===== src/rtl/lfsr_pkg.sv =====
// Shared LFSR constants and the maximal-length XNOR tap table (XAPP052).
package lfsr_pkg;

    localparam int LFSR_MIN_BITS = 3;
    localparam int LFSR_MAX_BITS = 32;

    function automatic logic [LFSR_MAX_BITS-1:0] tap_bit(input int pos);
        return {{(LFSR_MAX_BITS-1){1'b0}}, 1'b1} << (pos - 1);
    endfunction

    // Positions are 1-indexed; bit (p-1) of the mask marks tap p.
    function automatic logic [LFSR_MAX_BITS-1:0] lfsr_taps(input int width);
        logic [LFSR_MAX_BITS-1:0] mask;
        mask = '0;
        case (width)
            3:  mask = tap_bit(3)  | tap_bit(2);
            4:  mask = tap_bit(4)  | tap_bit(3);
            5:  mask = tap_bit(5)  | tap_bit(3);
            6:  mask = tap_bit(6)  | tap_bit(5);
            7:  mask = tap_bit(7)  | tap_bit(6);
            8:  mask = tap_bit(8)  | tap_bit(6)  | tap_bit(5) | tap_bit(4);
            9:  mask = tap_bit(9)  | tap_bit(5);
            10: mask = tap_bit(10) | tap_bit(7);
            11: mask = tap_bit(11) | tap_bit(9);
            12: mask = tap_bit(12) | tap_bit(6)  | tap_bit(4) | tap_bit(1);
            13: mask = tap_bit(13) | tap_bit(4)  | tap_bit(3) | tap_bit(1);
            14: mask = tap_bit(14) | tap_bit(5)  | tap_bit(3) | tap_bit(1);
            15: mask = tap_bit(15) | tap_bit(14);
            16: mask = tap_bit(16) | tap_bit(15) | tap_bit(13) | tap_bit(4);
            17: mask = tap_bit(17) | tap_bit(14);
            18: mask = tap_bit(18) | tap_bit(11);
            19: mask = tap_bit(19) | tap_bit(6)  | tap_bit(2) | tap_bit(1);
            20: mask = tap_bit(20) | tap_bit(17);
            21: mask = tap_bit(21) | tap_bit(19);
            22: mask = tap_bit(22) | tap_bit(21);
            23: mask = tap_bit(23) | tap_bit(18);
            24: mask = tap_bit(24) | tap_bit(23) | tap_bit(22) | tap_bit(17);
            25: mask = tap_bit(25) | tap_bit(22);
            26: mask = tap_bit(26) | tap_bit(6)  | tap_bit(2) | tap_bit(1);
            27: mask = tap_bit(27) | tap_bit(5)  | tap_bit(2) | tap_bit(1);
            28: mask = tap_bit(28) | tap_bit(25);
            29: mask = tap_bit(29) | tap_bit(27);
            30: mask = tap_bit(30) | tap_bit(6)  | tap_bit(4) | tap_bit(1);
            31: mask = tap_bit(31) | tap_bit(28);
            32: mask = tap_bit(32) | tap_bit(22) | tap_bit(2) | tap_bit(1);
            default: mask = '0;
        endcase
        return mask;
    endfunction

endpackage


===== src/rtl/lfsr_feedback.sv =====
// Combinational XNOR feedback for a maximal-length LFSR of width NUM_BITS.
module lfsr_feedback
    import lfsr_pkg::*;
#(
    parameter int NUM_BITS = 8
) (
    input  logic [NUM_BITS-1:0] state,
    output logic                fb
);

    localparam logic [LFSR_MAX_BITS-1:0] TAP_MASK = lfsr_taps(NUM_BITS);

    // XNOR keeps all-zeros legal and makes all-ones the lock-up state.
    assign fb = ~^(state & TAP_MASK[NUM_BITS-1:0]);

endmodule


===== src/rtl/lfsr.sv =====
// XNOR LFSR with seed load and enable; LFSR_done is built only when LFSR_DONE_EN is defined.
module lfsr
    import lfsr_pkg::*;
#(
    parameter int NUM_BITS = 8
) (
    input  logic                clk,
    input  logic                rst_n,
    input  logic                en,
    input  logic                seed_DV,
    input  logic [NUM_BITS-1:0] seed,
`ifdef LFSR_DONE_EN
    output logic                LFSR_done,
`endif
    output logic [NUM_BITS-1:0] LFSR_data
);

    logic [NUM_BITS-1:0] state;
    logic                fb;

    generate
        if (NUM_BITS < LFSR_MIN_BITS || NUM_BITS > LFSR_MAX_BITS) begin : g_bad_width
            $error("lfsr: NUM_BITS=%0d outside legal range %0d..%0d",
                   NUM_BITS, LFSR_MIN_BITS, LFSR_MAX_BITS);
        end
    endgenerate

    lfsr_feedback #(
        .NUM_BITS(NUM_BITS)
    ) u_feedback (
        .state(state),
        .fb   (fb)
    );

    always_ff @(posedge clk) begin
        if (!rst_n) begin
            state <= '0;
        end else if (en) begin
            if (seed_DV) begin
                state <= seed;
            end else begin
                state <= {state[NUM_BITS-2:0], fb};
            end
        end
    end

    assign LFSR_data = state;

`ifdef LFSR_DONE_EN
    // Compares against the live seed input, independent of en.
    assign LFSR_done = (state == seed);
`endif

endmodule


===== config.mk =====
export PLATFORM = asap7
export DESIGN_NAME = lfsr
export DESIGN_NICKNAME = d
export VERILOG_FILES = /design/src/rtl/lfsr_pkg.sv /design/src/rtl/lfsr_feedback.sv /design/src/rtl/lfsr.sv
export SDC_FILE = /design/constraint.sdc
export NUM_CORES = 1
export LEC_CHECK = 0
export BUFFER_PORTS_ARGS = -buffer_cell BUFx4_ASAP7_75t_R
export CAP_MARGIN = 0
export CELL_PAD_IN_SITES_DETAIL_PLACEMENT = 1
export CELL_PAD_IN_SITES_GLOBAL_PLACEMENT = 2
export CORE_MARGIN = 3
export CORE_UTILIZATION = 29
export CORNER = BC
export DETAILED_ROUTE_END_ITERATION = 16
export GPL_TIMING_DRIVEN = 0
export PLACE_DENSITY_LB_ADDON = 0.25
export SYNTH_ARGS = -nofsm -noshare
export SYNTH_HDL_FRONTEND = slang
export SYNTH_SLANG_ARGS = --single-unit

===== constraint.sdc =====
# times in ps, capacitances in fF
create_clock -name clk -period 175 [get_ports clk]
set_clock_uncertainty 10 [all_clocks]
set_input_delay 35 -clock clk [delete_from_list [all_inputs] [get_ports clk]]
set_output_delay 35 -clock clk [all_outputs]
set_load 0.5 [all_outputs]

Yosys cells after proc, flatten, opt, wreduce, memory -nomap -nowiden
Cells that the tools add are included.
{ "classes": {"muxes": 1, "n_bitwise": 0, "n_shift": 0, "magnitude_cmp": 0, "multipliers": 0, "n_reduce_logical": 1, "add_sub_neg": 0, "n_eq_ne": 0, "div": 0} }
{ "op_table": {"columns": ["operator", "count"], "rows": [
  ["$mux W8", 1],
  ["$reduce_xnor A8 Y1", 1]
]} }
{ "word_totals": {"ff_bits": 8, "mem_count": 0, "wordCells": 3, "in_bits": 12, "mem_bits_rw": 0, "latch_bits": 0, "rom_bits": 0, "out_inout_bits": 8} }

Logic depth before layout (Yosys ltp)
Gate-level depths: netlist of run 1.
{ "logic_depth": {"ltp_word": 2, "depth_mapped": 5, "depth_no_buf": 3} }

By module
From an unflattened synthesis of run 1, not the netlist that was laid out.
{ "unflattened": {"cells_unflattened": 56, "area_unflattened_um2": 7.261} }
{ "modules_own_cells": {"columns": ["mod", "seq_area_each_um2", "n_inst", "cells_each", "area_each_um2"], "rows": [
  ["lfsr", 2.333, 1, 53, 6.736],
  ["lfsr_feedback", 0.000, 1, 3, 0.525]
]} }

Least setup slack after synthesis of run 1
OpenSTA, ideal clock, no wires.
{ "synth_path": {"kind": "register to register", "start": "reg state[3], in the netlist LFSR_data[3]", "end": "reg state[0], in the netlist LFSR_data[0]", "arrival_ps": 104.2, "slack_ps": 45.7, "path_buffers": 0, "setup_ps": 15.1, "period_less_slack_ps": 129.3, "required_ps": 149.9, "path_stages_with_launch": 4, "path_cell_list": "DFFHQNx1 > XOR2x2 > XNOR2x2 > AO21x1"} }
{ "synth_between": {"elab_chain_cells": 2} }
{ "synth_rtl": {"columns": ["item", "line_no", "source"], "rows": [
  ["start: declaration", "lfsr.sv:18", "logic [NUM_BITS-1:0] state;"],
  ["start signal: assignment", "lfsr.sv:42", "state <= {state[NUM_BITS-2:0], fb};"],
  ["$reduce_xnor A8 Y1", "lfsr_feedback.sv:14", "assign fb = ~^(state & TAP_MASK[NUM_BITS-1:0]);"],
  ["$mux W8", "lfsr.sv:39", "if (seed_DV) begin"]
]} }
No other way between the ends.
A chain may end at the register's enable or synchronous reset.

Worst setup path in the final report of run 1
{ "layout_path": {"start": "reg state[5], in the netlist LFSR_data[5]", "end": "out LFSR_data[5]"} }
{ "layout_rtl": {"columns": ["item", "line_no", "source"], "rows": [
  ["end: declaration", "lfsr.sv:15", "output logic [NUM_BITS-1:0] LFSR_data"]
]} }
No word-level cell between the ends.

==> out/qor.yml, run 1 <==
run_status:
  status: "complete, no violations"
finish:
  final_core_util: 0.451
  synthToLayoutAreaGrowth_pct: 44.2
  largest_reg_flops: 8
  stdcell_count: 106
  multi_input_area_um2: 3.59
  layout.nets: 86
  drive_above_1_share: 0.472
  nFillCells: 163
  diodes: 0
  final_cell_area_um2: 9.94
  regArea_um2: 2.33
sta:
  whs_ps: 28.5
  fin_crit_sh: 0.842
  max_freq_mhz: 6790
  fin_setup_tns_ps: 0
  setup_viol: 0
  slew_headroom: 0.844
  min_period_ps: 147
  max_slew.worst_pin.slew_ps: 49.9
  rsz0062_at_grt: "false"
  finalHoldViolCount: 0
  fin_ws_ps: 27.7
  maxSlewViolCount: 0
job:
  cap_violations: 0
floorplanning:
  initial_core_util: 0.313
  die_area_um2: 118
  die_x_um: 10.9
  rows: 17
  ios: 20
  die_h_um: 10.9
  core_area_um2: 22.1
global_route:
  track_usage: 0.0190
  gr-usage-m2: 0.0392
  grt_use_m3: 0.0253
  top_usage_layer: "M2"
  grt_pass1_vias: 519
  overflow: 0
  grt_pass1_wl_um: 268
  grt_max_degree: 11
  m4_usage: 0.0152
critical_path:
  start_kind: "flip-flop"
  cp_data_required_time_ps: 130
  path_max_fanout: 4
  arrival_ps: 102
  path_class: "flip-flop to output pin"
  cp-startpoint: "LFSR_data[5]"
  r2r-start: "LFSR_data[3]"
  endpoint_kind: "output pin"
detailed_routing:
  vias_per_cell: 4.88
  ant_nets: 0
  wl_per_cell_um: 1.67
  routed_wl_um: 177
  drc_errors: 0
  vias: 517
  firstDrtPassIters: 2
  drtIter0Drc: 17
synth:
  syn-num-nets: 63
  synth-simple-area-share: 0.129
  postSynthAreaPerCell_um2: 0.135
  yosysTopAreaCellShare: 0.338
  yosysWarnings: 1
  synth_flop_cell: "DFFHQNx1"
  synth_common_cells: "INVx1 (11), DFFHQNx1 (8), AOI211x1 (7), NAND2x1 (7), OA211x2 (7)"
  synth-adder-area-share: 0
  synth_cell_types: 14
  synth.most_common_cell: "INVx1"
  synthCells: 51
  synth_comb_area_leader: "compound AO/OA/AOI/OAI gates"
  ys_seq_elements: 8
  post_synth_instance_area_um2: 6.90
  synth_top_area_cell: "DFFHQNx1"
  synth_xor_area_frac: 0.0698
  synth_area_leaders: "DFFHQNx1 (34%), AOI211x1 (18%), OA211x2 (12%)"
  yosysSeqAreaShare: 0.338
  async_flop_share: 0
  synth_compound_area_frac: 0.321
clock_tree:
  cts_resized: 0
  root_buffer: "BUFx2"
  cts_buffers: 3
  cts_htree_levels: 1
  clk-insertion-delay-late_ps: 28
  cts_setup_buffers: 0
  cts.sinks: 8
  clk_pin_slew_ps: 12
  cts_max_path_buffers: 2
  cts_tree: "built"
  cts_hold_buf: 0
placed_design:
  dp_slack_ps: 34.1
  place_inst: 103
  place.port_buffers: 18
  finalWeightedCongestion: 0.449
  postPlaceCellArea_um2: 9.72
  dp_hpwl_um: 143
power:
  ir_worst_vdd_uv: 3610
  leakage_nw: 5.29
  powerDensity_nw_per_um2: 18100
  total_power_mw: 0.180
worst_hold_path:
  hp-start: "rst_n"
  min_path_type: "input pin to flip-flop"
## layer usage
layer	routed length [um]	share of wire	up-vias
M4	21	0.12	12
M3	61	0.34	32
M7	0	0	-
M1	-	-	214
M2	74	0.42	259
M5	19	0.11	0
M6	0	0	0
## where the power goes
group | switching (mW) | internal [mW] | leakage, nW
combinational | 0.0181 | 0.0340 | 3.88
clock | 0.0237 | 0.0230 | 0.130
sequential | 0.00580 | 0.0754 | 1.29
## placed cells by master, fill, tap and decap left out
cell type | synthesis | layout
BUFx4 | 0 | 18
INVx1 | 11 | 11
DFFHQNx1 | 8 | 8
NAND2x1 | 7 | 7
OA211x2 | 7 | 7
AOI211x1 | 7 | 7
BUFx2 | 0 | 3
XOR2x2 | 2 | 2
AO21x1 | 2 | 2
BUFx3 | 1 | 1
BUFx6f | 1 | 1
BUFx12f | 1 | 1
XNOR2x2 | 1 | 1
AND3x1 | 1 | 1
NOR2x1 | 1 | 1
AND4x1 | 1 | 1
## cell type report
type / count / share of cell area
multi-input cells: 29 / 0.361
flip-flops and latches: 8 / 0.235
repair buffers: 18 / 0.185
well taps: 34 / 0.0997
plain buffers: 3 / 0.0499
inverters: 11 / 0.0484
clock buffers: 3 / 0.0220
## critical path, cell delays in order (launching register included)
cell	delay, ps
DFFHQNx1	47
INVx1	8
BUFx4	18
## logic make-up (layout without fill, tap and decap cells)
group	after synthesis	count (layout)
AOI/OAI and AO/OA	16	16
buffers and inverters	14	35
and+or+nand+nor	10	10
DFF	8	8
xor gates and xnor gates	3	3
## worst paths after layout
check | endpoint | slack [ps] | cells after the start
worst min-delay path | LFSR_data[0] | 28 | 3
worst max register to register | LFSR_data[0] | 46 | 3
worst max-delay path | LFSR_data[5] | 28 | 2
worst min register to register | LFSR_data[6] | 35 | 1
Power figures use the tool's default switching activity.
==> run 2: changes to the inputs <==
ABC_AREA = 1   (was not set)
CORE_UTILIZATION = 26   (was 29)
clock period = 130 ps   (was 175 ps; I/O delays follow)
==> out/qor.yml, run 2 <==
run_status:
  status: "complete, no violations"
sta:
  max_freq_mhz: 7760
  setup_viol: 0
  finalHoldViolCount: 0
  min_period_ps: 129
  fin_setup_tns_ps: 0
  max_slew.worst_pin.slew_ps: 22.7
  slew_headroom: 0.929
  maxSlewViolCount: 0
  rsz0062_at_grt: "true"
  fin_crit_sh: 0.992
global_route:
  grt_max_degree: 10
  grt_pass1_wl_um: 286
  overflow: 0
  track_usage: 0.0195
  grt_pass1_vias: 640
synth:
  async_flop_share: 0
  yosysTopAreaCellShare: 0.338
  post_synth_instance_area_um2: 6.91
  synth_common_cells: "OA21x2 (15), AND2x2 (8), DFFHQNx1 (8)"
  synth_compound_area_frac: 0.361
  yosysWarnings: 1
  ys_seq_elements: 8
  synthCells: 57
  postSynthAreaPerCell_um2: 0.121
  synth.most_common_cell: "OA21x2"
  synth_flop_cell: "DFFHQNx1"
  synth-adder-area-share: 0
  synth-simple-area-share: 0.114
  synth_cell_types: 13
  syn-num-nets: 69
  synth_top_area_cell: "DFFHQNx1"
  synth_area_leaders: "DFFHQNx1 (34%), OA21x2 (22%), AND2x2 (10%)"
  synth_comb_area_leader: "compound AO/OA/AOI/OAI gates"
  synth_xor_area_frac: 0.0506
  yosysSeqAreaShare: 0.338
critical_path:
  path_class: "flip-flop to output pin"
  start_kind: "flip-flop"
  arrival_ps: 93
  path_max_fanout: 2
  cp_data_required_time_ps: 94
  rr_worst_depth: 5
  endpoint_kind: "output pin"
placed_design:
  finalWeightedCongestion: 0.450
  postPlaceCellArea_um2: 9.70
  place.port_buffers: 17
  place_inst: 110
  dp_hpwl_um: 152
clock_tree:
  cts.sinks: 8
  cts_buffers: 3
  clk-insertion-delay-late_ps: 28
  clk_pin_slew_ps: 12
  cts_tree: "built"
  cts_max_path_buffers: 2
  root_buffer: "BUFx2"
  cts_htree_levels: 1
  cts_hold_buf: 0
job:
  cap_violations: 0
detailed_routing:
  firstDrtPassIters: 2
  ant_nets: 0
  drc_errors: 0
  vias: 564
  vias_per_cell: 4.51
  routed_wl_um: 189
  drtIter0Drc: 18
  wl_per_cell_um: 1.51
finish:
  final_common_cell: "OA21x2"
  largest_reg_flops: 8
  nFillCells: 183
  final_cell_mix: "OA21x2 (15), BUFx3 (12), BUFx4 (9)"
  layout.nets: 103
  diodes: 0
  drive_above_1_share: 0.708
  final_cell_area_um2: 11.1
  stdcell_count: 125
  final_core_util: 0.446
  synthToLayoutAreaGrowth_pct: 61.0
power:
  ir_worst_vdd_uv: 6780
  p_int_mw: 0.192
  p_seq_frac: 0.398
  pwr-share-clk: 0.243
  total_power_mw: 0.262
  switching_share: 0.268
  p_sw_mw: 0.0703
  power_frac_comb: 0.360
  powerDensity_nw_per_um2: 23600
  leakage_nw: 7.19
floorplanning:
  core_area_um2: 24.9
  die_area_um2: 124
  die_h_um: 11.2
  die_x_um: 11.2
  initial_core_util: 0.277
  rows: 18
  ios: 20
worst_hold_path:
  holdPathStages: 3
  min_path_type: "input pin to flip-flop"
run 2: changes by cell type in the layout (fill, tap and decap cells not counted), sizes merged, moves of 5 or more:
cell / before / now
NAND2: 7 / 1
AND2: 0 / 8
AO21: 2 / 7
BUF: 24 / 34
OA211: 7 / 0
OA21: 0 / 15
AOI211: 7 / 0
run 2: cells by family (layout without fill, tap and decap cells):
family                 count (synthesis)  in the layout
flip-flops                             8              8
XOR/XNOR                               2              2
AND/OR/NAND/NOR                        9              9
buffers and inverters                 13             45
AO/OA/AOI/OAI                         25             25
run 2: timing repair:
| action | CTS | global route |
|---|---|---|
| cloned | 0 | 0 |
| setup buffers | 10 | 2 |
| pin swaps | 0 | 4 |
| setup endpoints to repair | 8 | 7 |
| resized for setup | 7 | 3 |
run 2: stage by stage:
stage,setup WS (ps),hold WS (ps)
after floorplan,8.12,15.7
after global placement,5.76,38.5
after detailed placement,4.75,38.5
after CTS,1.22,9.75
after global routing,-4.14,10.5
final,1.09,9.77
run 2: power groups by stage:
stage | registers, mW | clock network, mW | logic (mW)
after global placement | 0.108 | 0 | 0.0779
after CTS | 0.104 | 0.0648 | 0.0926
after global routing | 0.105 | 0.0683 | 0.0992
final | 0.104 | 0.0636 | 0.0944
after detailed placement | 0.108 | 0 | 0.0779
after floorplan | 0.107 | 0 | 0.0509
run 2: critical path: stages, from the launching register on:
cell	delay, ps
DFFHQNx1	40
INVx1	11
BUFx4f	14
run 2: area by class of cell:
cell class / count / area (um^2) / share of cell area
well taps: 36 / 1.05 / 0.0944
inverters: 11 / 0.671 / 0.0603
plain buffers: 2 / 0.292 / 0.0262
clock buffers: 3 / 0.219 / 0.0197
multi-input cells: 36 / 3.63 / 0.326
flip-flops and latches: 8 / 2.33 / 0.210
repair buffers: 29 / 2.93 / 0.263
run 2: path summary, 6_finish.rpt:
kind | slack, ps | from | to
max | 1 | LFSR_data[7] | LFSR_data[7]
min | 10 | rst_n | LFSR_data[0]
max reg2reg | 4 | LFSR_data[5] | LFSR_data[0]
min reg2reg | 49 | LFSR_data[0] | LFSR_data[0]
run 2: per-layer routing:
layer  wire [um]  track usage  up-vias
M4            25       0.0194       12
M7             0            0        -
M2            65       0.0307      284
M5            21       0.0153        0
M6             0            0        0
M3            77       0.0324       24
M1             -            -      244
==> run 3: changes to the inputs <==
RECOVER_POWER = 100   (was not set)
==> out/qor.yml, run 3 (synthesized netlist as in run 2, its figures left out) <==
run_status:
  status: "complete, no violations"
finish:
  final_common_cell: "OA21x2"
  diodes: 0
  final_cell_mix: "OA21x2 (15), BUFx3 (10), BUFx4 (9)"
  nFillCells: 183
  final_core_util: 0.445
  drive_above_1_share: 0.708
  synthToLayoutAreaGrowth_pct: 60.5
  stdcell_count: 125
  layout.nets: 103
  largest_reg_flops: 8
floorplanning:
  die_area_um2: 124
  ios: 20
  die_h_um: 11.2
  rows: 18
  core_area_um2: 24.9
  initial_core_util: 0.277
  die_x_um: 11.2
power:
  ir_worst_vdd_uv: 6770
  leakage_nw: 7.14
  powerDensity_nw_per_um2: 23600
  total_power_mw: 0.262
clock_tree:
  cts_max_path_buffers: 2
  clk-insertion-delay-late_ps: 28
  cts_buffers: 3
  root_buffer: "BUFx2"
  cts_tree: "built"
  cts.sinks: 8
  clk_pin_slew_ps: 12
  cts_htree_levels: 1
sta:
  maxSlewViolCount: 0
  rsz0062_at_grt: "true"
  finalHoldViolCount: 0
  max_freq_mhz: 7760
  max_slew.worst_pin.slew_ps: 22.7
  whs_ps: 9.77
  fin_setup_tns_ps: 0
  fin_crit_sh: 0.992
  min_period_ps: 129
  setup_viol: 0
  slew_headroom: 0.929
detailed_routing:
  wl_per_cell_um: 1.51
  vias_per_cell: 4.51
  firstDrtPassIters: 2
  vias: 564
  drtIter0Drc: 18
  routed_wl_um: 189
  drc_errors: 0
  ant_nets: 0
worst_hold_path:
  min_path_type: "input pin to flip-flop"
  holdPathStages: 3
  hp-start: "rst_n"
  whs_endpoint: "LFSR_data[0]"
placed_design:
  dp_hpwl_um: 152
  place.port_buffers: 17
  finalWeightedCongestion: 0.450
  place_inst: 110
critical_path:
  worst_path_max_delay_cell: "DFFHQNx1"
  r2r_slack_ps: 4
  worstPathCellList: "INVx1 > BUFx4f"
  path_max_fanout: 2
  r2r-end: "LFSR_data[0]"
  r2r-start: "LFSR_data[5]"
  cpPeakStageDelay_ps: 40
  arrival_ps: 93
  start_kind: "flip-flop"
  cp-startpoint: "LFSR_data[7]"
  cp_data_required_time_ps: 94
  rr_worst_depth: 5
  path_class: "flip-flop to output pin"
  endpoint_kind: "output pin"
job:
  cap_violations: 0
global_route:
  grt_use_m3: 0.0324
  grt_pass1_wl_um: 286
  top_usage_layer: "M3"
  track_usage: 0.0195
  m4_usage: 0.0194
  grt_max_degree: 10
  gr-usage-m2: 0.0307
  grt_pass1_vias: 640
  overflow: 0
==> run 3: critical path: cells and delay by family (launching register included) <==
family   cells  cell delay (ps)
flops        1               40
buf+inv      2               25
==> run 3: metal layers <==
metal  routed length [um]  share of wire
M4                     25           0.13
M5                     21           0.11
M3                     77           0.41
M6                      0              0
M2                     65           0.34
M7                      0              0
==> run 3: per-stage QoR <==
step	area [um^2]	setup WS, ps
detailed placement	9.70	4.75
global placement	9.70	5.76
global route	11.1	-4.14
CTS	10.9	1.22
floorplan	6.91	8.12
finish	11.1	1.09
==> run 3: repair_timing <==
item | CTS | global route
gates cloned | 0 | 0
setup endpoints to repair | 8 | 7
resized for setup | 7 | 3
hold buffers | 0 | 0
setup buffers | 10 | 2
pin swaps | 0 | 4
==> run 3: final cells by class <==
cell class / instances / area (um^2) / share of cell area
Inverter: 11 / 0.671 / 0.0604
Clock buffer: 3 / 0.219 / 0.0197
Multi-Input combinational cell: 36 / 3.63 / 0.327
Timing Repair Buffer: 29 / 2.90 / 0.261
Buffer: 2 / 0.292 / 0.0263
Sequential cell: 8 / 2.33 / 0.210
Tap cell: 36 / 1.05 / 0.0946
==> run 3: worst max path at each step <==
stage,endpoint,slack (ps)
finish,LFSR_data[7],1
global route,LFSR_data[7],-4
CTS,LFSR_data[0],1
detailed placement,LFSR_data[0],5
global placement,LFSR_data[0],6
floorplan,LFSR_data[0],8
==> run 3: power breakdown <==
| part | internal, mW | switching [mW] | total, mW |
|---|---|---|---|
| Clock | 0.0310 | 0.0326 | 0.0636 |
| Combinational | 0.0597 | 0.0340 | 0.0937 |
| Sequential | 0.101 | 0.00362 | 0.104 |
| Total | 0.191 | 0.0702 | 0.262 |
